--- config.mk ---
export PLATFORM = ihp-sg13g2
export DESIGN_NAME = ex_branch_ctrl
export DESIGN_NICKNAME = d
export VERILOG_FILES = /design/src/rtl/ex_branch_ctrl.sv
export SDC_FILE = /design/constraint.sdc
export NUM_CORES = 1
export LEC_CHECK = 0
export BUFFER_PORTS_ARGS = -buffer_cell sg13g2_buf_2
export CAP_MARGIN = 10
export CORE_MARGIN = 22
export CORE_UTILIZATION = 45
export DETAILED_ROUTE_END_ITERATION = 7
export GPL_ROUTABILITY_DRIVEN = 0
export PLACE_DENSITY = 0.75
export SLEW_MARGIN = 40
export SYNTH_ARGS = -nofsm -noshare
export SYNTH_HDL_FRONTEND = slang
export SYNTH_SLANG_ARGS = --single-unit
--- constraint.sdc ---
create_clock -name clk -period 3.4 [get_ports clk]
set_input_delay 0.17 -clock clk [delete_from_list [all_inputs] [get_ports clk]]
set_output_delay 0.17 -clock clk [all_outputs]
set_load 0.01 [all_outputs]
--- src/rtl/ex_branch_ctrl.sv ---
// ============================================================================
//  Module      : ex_branch_ctrl
//  Description : EX-stage control-transfer resolver. Decides taken/not-taken
//                for branch/jump ops, issues a one-cycle registered PC
//                redirect and holds BranchBubble high for FLUSH_CYCLES
//                non-stalled cycles to squash wrong-path instructions.
//                Optional statistics counters are built only when the
//                macro BRANCH_STATS_EN is defined.
//  Revision    : 1.0 - initial release
// ============================================================================
`default_nettype none

module ex_branch_ctrl #(
  parameter int FLUSH_CYCLES = 2,
  parameter int CNT_W        = 4
) (
  input  logic        clk,
  input  logic        rst,
  input  logic        stall,
  input  logic        ex_branch_beq,
  input  logic        ex_branch_bne,
  input  logic        ex_bltz,
  input  logic        ex_blez,
  input  logic        ex_bgez,
  input  logic        ex_bgtz,
  input  logic        ex_jump,
  input  logic        ex_jal,
  input  logic        ex_jalr,
  input  logic [31:0] ex_busA,
  input  logic [31:0] ex_busB,
  input  logic [29:0] ex_PC_plus_4,
  input  logic [31:0] ex_imm32,
  input  logic [25:0] ex_target,
  input  logic [29:0] ex_jalpc,
  output logic        BranchBubble,
  output logic        redirect_valid,
  output logic [29:0] redirect_pc,
  output logic [31:0] stat_taken,
  output logic [31:0] stat_resolved
);

  typedef enum logic [0:0] {
    IDLE  = 1'b0,
    FLUSH = 1'b1
  } state_t;

  localparam logic [CNT_W-1:0] FLUSH_LOAD = CNT_W'(FLUSH_CYCLES - 1);

  state_t            state, state_n;
  logic [CNT_W-1:0]  cnt, cnt_n;
  logic              taken;
  logic              any_flag;
  logic              start;
  logic              resolve;
  logic [29:0]       target;
  logic              a_eq_b;
  logic              a_zero;

  // Offset bits above the 30-bit word address space are intentionally dropped.
  logic unused_imm_hi;
  assign unused_imm_hi = &{1'b0, ex_imm32[31:30]};

  assign a_eq_b   = (ex_busA == ex_busB);
  assign a_zero   = (ex_busA == 32'd0);
  assign any_flag = ex_jalr | ex_jal | ex_jump | ex_branch_beq | ex_branch_bne |
                    ex_bltz | ex_blez | ex_bgez | ex_bgtz;

  // Prioritised taken decision and target selection for the op in EX.
  always_comb begin
    taken  = 1'b0;
    target = ex_PC_plus_4 + ex_imm32[29:0];
    if (ex_jalr) begin
      taken  = 1'b1;
      target = ex_jalpc;
    end else if (ex_jal || ex_jump) begin
      taken  = 1'b1;
      target = {ex_PC_plus_4[29:26], ex_target};
    end else if (ex_branch_beq) begin
      taken = a_eq_b;
    end else if (ex_branch_bne) begin
      taken = !a_eq_b;
    end else if (ex_bltz) begin
      taken = ex_busA[31];
    end else if (ex_blez) begin
      taken = ex_busA[31] | a_zero;
    end else if (ex_bgez) begin
      taken = !ex_busA[31];
    end else if (ex_bgtz) begin
      taken = !ex_busA[31] & !a_zero;
    end
  end

  // A control op is only resolved in IDLE with the pipeline moving.
  assign resolve = (state == IDLE) && !stall && any_flag;
  assign start   = resolve && taken;

  // Next-state and flush-counter logic.
  always_comb begin
    state_n = state;
    cnt_n   = cnt;
    case (state)
      IDLE: begin
        if (start) begin
          state_n = FLUSH;
          cnt_n   = FLUSH_LOAD;
        end
      end
      FLUSH: begin
        if (!stall) begin
          if (cnt == '0) begin
            state_n = IDLE;
          end else begin
            cnt_n = cnt - 1'b1;
          end
        end
      end
      default: begin
        state_n = IDLE;
        cnt_n   = '0;
      end
    endcase
  end

  // State, counter and registered outputs; async reset aborts any flush.
  always_ff @(posedge clk or posedge rst) begin
    if (rst) begin
      state          <= IDLE;
      cnt            <= '0;
      BranchBubble   <= 1'b0;
      redirect_valid <= 1'b0;
      redirect_pc    <= '0;
    end else begin
      state          <= state_n;
      cnt            <= cnt_n;
      BranchBubble   <= (state_n == FLUSH);
      redirect_valid <= start;
      if (start) begin
        redirect_pc <= target;
      end
    end
  end

`ifdef BRANCH_STATS_EN
  // Free-running wrap-around statistics counters.
  always_ff @(posedge clk or posedge rst) begin
    if (rst) begin
      stat_taken    <= '0;
      stat_resolved <= '0;
    end else begin
      if (resolve) begin
        stat_resolved <= stat_resolved + 32'd1;
      end
      if (start) begin
        stat_taken <= stat_taken + 32'd1;
      end
    end
  end
`else
  assign stat_taken    = 32'd0;
  assign stat_resolved = 32'd0;
`endif

endmodule

`default_nettype wire

==> results of run 1 <==
[cell usage in the layout, fill, tap and decap left out, drive strengths merged]
cell type  instances
nand4             22
xor2              21
nor4              13
or2               12
nand3             18
a21oi             66
dfrbpq            36
nand3b             2
buf              264
and3               3
inv               32
nor2              44
a221oi             8
nand2             91
nor3              21
o21ai             70
or3                4
nor2b              7
a22oi              7
tielo             64
or4                1
mux2               9
nand2b             3
a21o               9
and4               1
xnor2             62
and2              17
[cells by family after synthesis]
family	count (synthesis)	synth area share, %
simple gates	259	28.4
compound gates	160	19.7
buf+inv	127	12.0
xor+xnor	83	15.4
flops	36	22.5
mux	9	2.08
other cells	1	0.0925
[power groups by stage]
stage	Sequential [uW]	Combinational [uW]	Clock [uW]
final	894	701	203
after global placement	895	675	0
after CTS	895	696	206
after detailed placement	901	694	0
after floorplan	918	359	0
after global routing	907	774	223
[worst register-to-register path, stage delays in order (launching register included)]
cell and delay (ns):
sg13g2_dfrbpq_1 0.21, sg13g2_inv_1 0.08, sg13g2_nand2_1 0.06, sg13g2_buf_1 0.16, sg13g2_buf_1 0.20, sg13g2_buf_1 0.19
sg13g2_buf_1 0.18, sg13g2_nand2_1 0.09, sg13g2_o21ai_1 0.05
[final timing paths]
path	to	slack (ns)	depth (start not counted)
worst min-delay path	redirect_pc[26]	0.15	3
worst min register to register	cnt[3]	0.27	1
worst max-delay path	redirect_pc[29]	1.18	13
worst max register to register	redirect_pc[9]	2.06	8
min in group asynchronous	cnt[2]	0.18	2
max in group asynchronous	redirect_pc[18]	2.48	5
[sequential cells by signal, indices dropped and copies added (netlist names)]
register,count
redirect_valid,1
redirect_pc,30
state,1
cnt,4
[per-layer routing]
| layer | vias up | share of wire (%) |
|---|---|---|
| Metal4 | 0 | 3.1 |
| Metal5 | - | 0 |
| Metal1 | 2659 | - |
| Metal2 | 2352 | 55 |
| Metal3 | 150 | 42 |
[through the flow]
| stage | instances | util [%] | total power (uW) | cell area, um^2 |
|---|---|---|---|---|
| floorplan | 738 | - | 1280 | 8300 |
| global placement | 894 | 57.8 | 1570 | 9770 |
| detailed placement | 894 | 57.8 | 1600 | 9770 |
| CTS | 907 | 58.7 | 1800 | 9920 |
| global route | 907 | 58.7 | 1900 | 9920 |
| finish | 907 | 58.7 | 1800 | 9920 |
[final cells by class]
class | instances | area (um^2) | area share [%]
clock buffers | 9 | 131 | 1.32
repair buffers | 255 | 2260 | 22.7
tie cells | 64 | 464 | 4.68
multi-input cells | 511 | 5140 | 51.8
flip-flops and latches | 36 | 1760 | 17.8
clock inverters | 4 | 21.8 | 0.219
inverters | 28 | 152 | 1.54
==> flow_metrics.py, run 1 <==
metrics = {
    "clocking": {
        "cts.hold.buffers_added": 0,
        "worst_skew_pair.late_latency_ns": 0.23,
        "post_cts_setup_inserts": 0,
        "clk_path_buf_depth": 2,
        "cts_htree_levels": 3,
        "ctsRootBufferMaster": "sg13g2_buf_4",
        "tritoncts": "done",
        "cts_clock_pin_slew_for_the_worst_setup_and_hold_paths_ns": 0.04,
        "clock_sink_count": 36,
        "post_cts_resize_count": 0,
        "cts_made_buffers": 9,
    },
    "pwr": {
        "p_switching_uw": 563,
        "combinationalPowerShare_pct": 39.0,
        "powerDensity_nw_per_um2": 181,
        "power_frac_clock_pct": 11.3,
        "switching_share_pct": 31.3,
        "sequentialPowerShare_pct": 49.7,
        "leakagePower_uw": 0.473,
        "power_report.internal_total_uw": 1230,
        "peakVddDrop_uv": 6460,
    },
    "floorplanning": {
        "ioPinCount": 290,
        "core-area_um2": 16900,
        "start_util_pct": 46.4,
        "floorplan.die.width_um": 176,
        "die_area_um2": 31000,
        "placementRows": 34,
        "overall_die_height_um": 176,
        "tapCellCount": 0,
    },
    "synth": {
        "synth.distinct_cells": 34,
        "post-synth-top-count-cell": "sg13g2_nand2_1",
        "syn_avg_cell_area_um2": 11.6,
        "syn_inst": 675,
        "synth_seq_area_share_pct": 22.5,
        "flop_and_latch_count_out_of_synthesis": 36,
        "yosys_warnings": 1,
        "post_synth_main_area_contributors": "sg13g2_dfrbpq_1 (22%), sg13g2_xnor2_1 (11%), sg13g2_nand2_1 (8.2%), sg13g2_buf_1 (8.1%), sg13g2_o21ai_1 (8.1%)",
        "synthesis.area_um2": 7850,
        "post-synth-top-area-cell": "sg13g2_dfrbpq_1",
        "synth_top_flop_cell": "sg13g2_dfrbpq_1",
        "synth_common_cells": "sg13g2_nand2_1 (89), sg13g2_buf_1 (88), sg13g2_o21ai_1 (70)",
        "synth_top_cell_area_share_pct": 22.5,
    },
    "sta": {
        "period_minus_slack_ns": 2.22,
        "drv_fanout": 0,
        "finClkSkew_ns": 0.00571,
        "rsz0062_at_grt": "false",
        "final_hold_viol_count": 0,
        "timing.hold.ws_ns": 0.150,
        "max_freq_mhz": 450,
        "final-setup-viol-count": 0,
        "timing.final.max_slew_violations": 0,
        "worst_pin_slew_ns": 0.353,
        "pnr_worst_setup_slack_ns": 1.18,
        "layout_worst_path_cycle_share_pct": 65.4,
        "relative_max_transition_margin_pct": 85.9,
        "setup_total_negative_slack_ns": 0,
    },
    "outcome": {
        "run_status": "completed",
    },
    "setup_path": {
        "worst_path_dominant_cell_family": "simple AND/OR/NAND/NOR gates",
        "cp_num_buf_inv": 1,
        "reg2reg_from": "state",
        "startpoint": "ex_PC_plus_4[4]",
        "ordered_cell_list_for_the_critical_path": "buf_2, o21ai_1, a221oi_1, nand3_1, and4_1, a21o_1, nand4_1, and2_1, o21ai_1, or2_1, nand4_1, or4_1, nand4_1",
        "cp-end-kind": "flop",
        "worst_path_most_repeated_cell": "sg13g2_nand4_1",
        "cpMaxStageDelayCell": "sg13g2_o21ai_1",
        "worst-setup-path-type": "in -> reg",
        "start_kind": "input pin",
        "cpPeakStageDelay_ns": 0.28,
        "crit_path_max_fanout": 6,
        "crit_arrival_ns": 2.33,
        "critPathRequiredTime_ns": 3.51,
    },
    "global_routing": {
        "metal4_grt_util_pct": 0.118,
        "globalRouteOverflowTotal": 0,
        "grt_pass1_vias": 5188,
        "grt_pass1_wl_mm": 36.2,
        "global_route.usage.total_pct": 10.5,
        "use_metal2_pct": 27.8,
        "grt_util_metal3_pct": 15.5,
        "grt_antenna_before_repair": 0,
        "global_route.peak_usage_layer": "Metal2",
        "grt_max_degree": 9,
    },
    "routing": {
        "drtPass1Iterations": 5,
        "detailroute.wirelength.metal4_um": 772,
        "dr.first_iter.drc_count": 311,
        "ant_nets": 0,
        "drt-total-wl_mm": 25.1,
        "vias_per_inst": 5.69,
        "wl_per_cell_um": 27.7,
        "wl_metal2_mm": 13.8,
        "drc": 0,
        "route.vias.total": 5161,
        "metal3RoutedLength_mm": 10.5,
    },
    "placed_design": {
        "worst_setup_timing_slack_at_the_placement_stage_ns": 0.990,
        "port_buffers": 223,
        "hpwlAfterDp_mm": 22.4,
    },
    "min_path": {
        "timing.hold.worst.class": "in -> reg",
        "hold_start": "ex_jalpc[26]",
    },
    "cells_and_area": {
        "fillCellCount": 1029,
        "nets": 1099,
        "final_layout_size_suffix_gt1_share_pct": 26.1,
        "area_growth_pct": 26.5,
        "n_antenna_cell": 0,
    },
    "run": {
        "drv_cap": 0,
    },
}
Power figures use the tool's default switching activity.
==> inputs of run 2 (changes only) <==
Settings changed: CORE_UTILIZATION 45 to 43.
Clock period 3.4 ns to 1.9 ns, I/O delays scaled along.
==> flow_metrics.py, run 2 (synthesized netlist as in run 1, its figures left out) <==
metrics = {
    "setup_path": {
        "cpPeakStageDelay_ns": 0.23,
        "worst_path_most_repeated_cell": "sg13g2_nand4_1",
        "crit_path_max_fanout": 5,
        "worst-path-stages": 16,
        "cpMaxStageDelayCell": "sg13g2_or4_1",
        "cp_num_buf_inv": 4,
        "worst-setup-path-type": "in -> reg",
        "cp-end-kind": "flop",
        "start_kind": "input pin",
        "crit_arrival_ns": 1.92,
        "ordered_cell_list_for_the_critical_path": "buf_8, xnor2_1, nor4_1, buf_2, nand3_1, and4_1, a21o_1, nand4_1, and2_1, o21ai_1, buf_2, buf_1, or2_1, nand4_1, or4_1, nand4_1",
        "worst-r2r-cell-count": 7,
        "worst_path_dominant_cell_family": "simple AND/OR/NAND/NOR gates",
        "critPathRequiredTime_ns": 2.00,
    },
    "cells_and_area": {
        "fillCellCount": 1091,
        "mostFrequentLayoutCells": "sg13g2_buf_2 (233), sg13g2_buf_1 (89), sg13g2_nand2_1 (88), sg13g2_o21ai_1 (70)",
        "nets": 1173,
        "reg.largest.list": "redirect_pc x30, cnt x4",
        "area_growth_pct": 35.4,
        "n_antenna_cell": 0,
        "layout.cells.most_common": "sg13g2_buf_2",
        "largest_register_by_flop_count": "redirect_pc",
        "postLayoutCoreUtil_pct": 59.6,
        "largest_register_ffs": 30,
        "final_layout_size_suffix_gt1_share_pct": 26.3,
    },
    "routing": {
        "dr.first_iter.drc_count": 348,
        "ant_nets": 0,
        "drtPass1Iterations": 4,
        "vias_per_inst": 5.24,
        "route.vias.total": 5144,
        "wl_per_cell_um": 25.6,
        "drt-total-wl_mm": 25.2,
        "drc": 0,
    },
    "pwr": {
        "powerDensity_nw_per_um2": 309,
        "peakVddDrop_uv": 7830,
        "total_power_uw": 3290,
        "leakagePower_uw": 0.495,
    },
    "sta": {
        "finClkSkew_ns": 0.00573,
        "relative_max_transition_margin_pct": 88.2,
        "worst_pin_slew_ns": 0.296,
        "period_minus_slack_ns": 1.82,
        "layout_worst_path_cycle_share_pct": 95.9,
        "timing.final.max_slew_violations": 0,
        "max_freq_mhz": 549,
        "rsz0062_at_grt": "true",
        "drv_fanout": 0,
        "final_hold_viol_count": 0,
        "final-setup-viol-count": 0,
    },
    "floorplanning": {
        "overall_die_height_um": 179,
        "floorplan.die.width_um": 179,
        "ioPinCount": 290,
        "placementRows": 35,
        "die_area_um2": 32100,
        "tapCellCount": 0,
        "start_util_pct": 44.0,
        "core-area_um2": 17800,
    },
    "min_path": {
        "timing.hold.worst.class": "in -> reg",
        "min_delay_path_depth": 3,
    },
    "global_routing": {
        "grt_pass1_vias": 5368,
        "global_route.peak_usage_layer": "Metal2",
        "metal4_grt_util_pct": 0,
        "global_route.usage.total_pct": 10.1,
        "grt_pass1_wl_mm": 36.0,
        "grt_max_degree": 9,
        "grt_antenna_before_repair": 0,
        "use_metal2_pct": 25.0,
        "globalRouteOverflowTotal": 0,
        "grt_util_metal3_pct": 16.3,
    },
    "clocking": {
        "cts.hold.buffers_added": 0,
        "worst_skew_pair.late_latency_ns": 0.22,
        "ctsRootBufferMaster": "sg13g2_buf_4",
        "clock_sink_count": 36,
        "cts_htree_levels": 3,
        "tritoncts": "done",
        "clk_path_buf_depth": 2,
        "cts_made_buffers": 9,
        "cts_clock_pin_slew_for_the_worst_setup_and_hold_paths_ns": 0.04,
    },
    "outcome": {
        "run_status": "completed",
    },
    "placed_design": {
        "hpwlAfterDp_mm": 22.4,
        "port_buffers": 223,
    },
    "run": {
        "drv_cap": 0,
    },
}
[run 2: layer usage]
metal / vias to the layer above / wire length [um]
Metal5: - / 0
Metal4: 0 / 597
Metal3: 96 / 11000
Metal2: 2244 / 13500
Metal1: 2804 / -
[run 2: final timing paths]
check / from / to / slack (ns)
setup / recovery: ex_PC_plus_4[9] / redirect_pc[29] / 0.08
hold / removal: ex_jalpc[24] / redirect_pc[24] / 0.08
setup reg to reg: state / redirect_pc[13] / 0.95
hold reg to reg: cnt[3] / cnt[3] / 0.27
max in group asynchronous: rst / redirect_pc[11] / 1.21
min in group asynchronous: rst / redirect_pc[20] / 0.21
[run 2: through the flow]
stage                     setup TNS [ns]  setup WS [ns]  instance area [um^2]  instances  hold slack [ns]
final                                  0         0.0782                 10600        981           0.0768
after CTS                              0          0.124                 10400        972           0.0702
after detailed placement          -0.859         -0.110                 10300        959            0.269
after floorplan                        0         0.0128                  8300        738            0.229
after global routing              -0.167        -0.0809                 10600        981           0.0712
after global placement            -0.243        -0.0630                 10300        959            0.263
[run 2: cell type report]
type / instances / area, um^2 / share of cell area, %
Multi-Input combinational cell: 511 / 5150 / 48.5
Sequential cell: 36 / 1760 / 16.6
Clock buffer: 9 / 131 / 1.23
Timing Repair Buffer: 329 / 2940 / 27.7
Inverter: 28 / 152 / 1.43
Clock inverter: 4 / 21.8 / 0.205
Tie cell: 64 / 464 / 4.37
[run 2: worst reg2reg max path: stages, from the launching register on]
cell	delay (ns)
sg13g2_dfrbpq_1	0.21
sg13g2_inv_1	0.09
sg13g2_nand2_2	0.06
sg13g2_buf_2	0.10
sg13g2_buf_4	0.11
sg13g2_buf_2	0.12
sg13g2_nand2_1	0.08
sg13g2_o21ai_1	0.05
[run 2: timing repair]
action	in CTS	in global routing
setup buffers	0	9
resized for setup	0	14
endpoints found under the hold margin	0	0
endpoints found under the setup margin	0	15
[run 2: power by group]
part | switching, uW | internal, uW
Combinational | 711 | 617
Sequential | 119 | 1480
Clock | 181 | 180
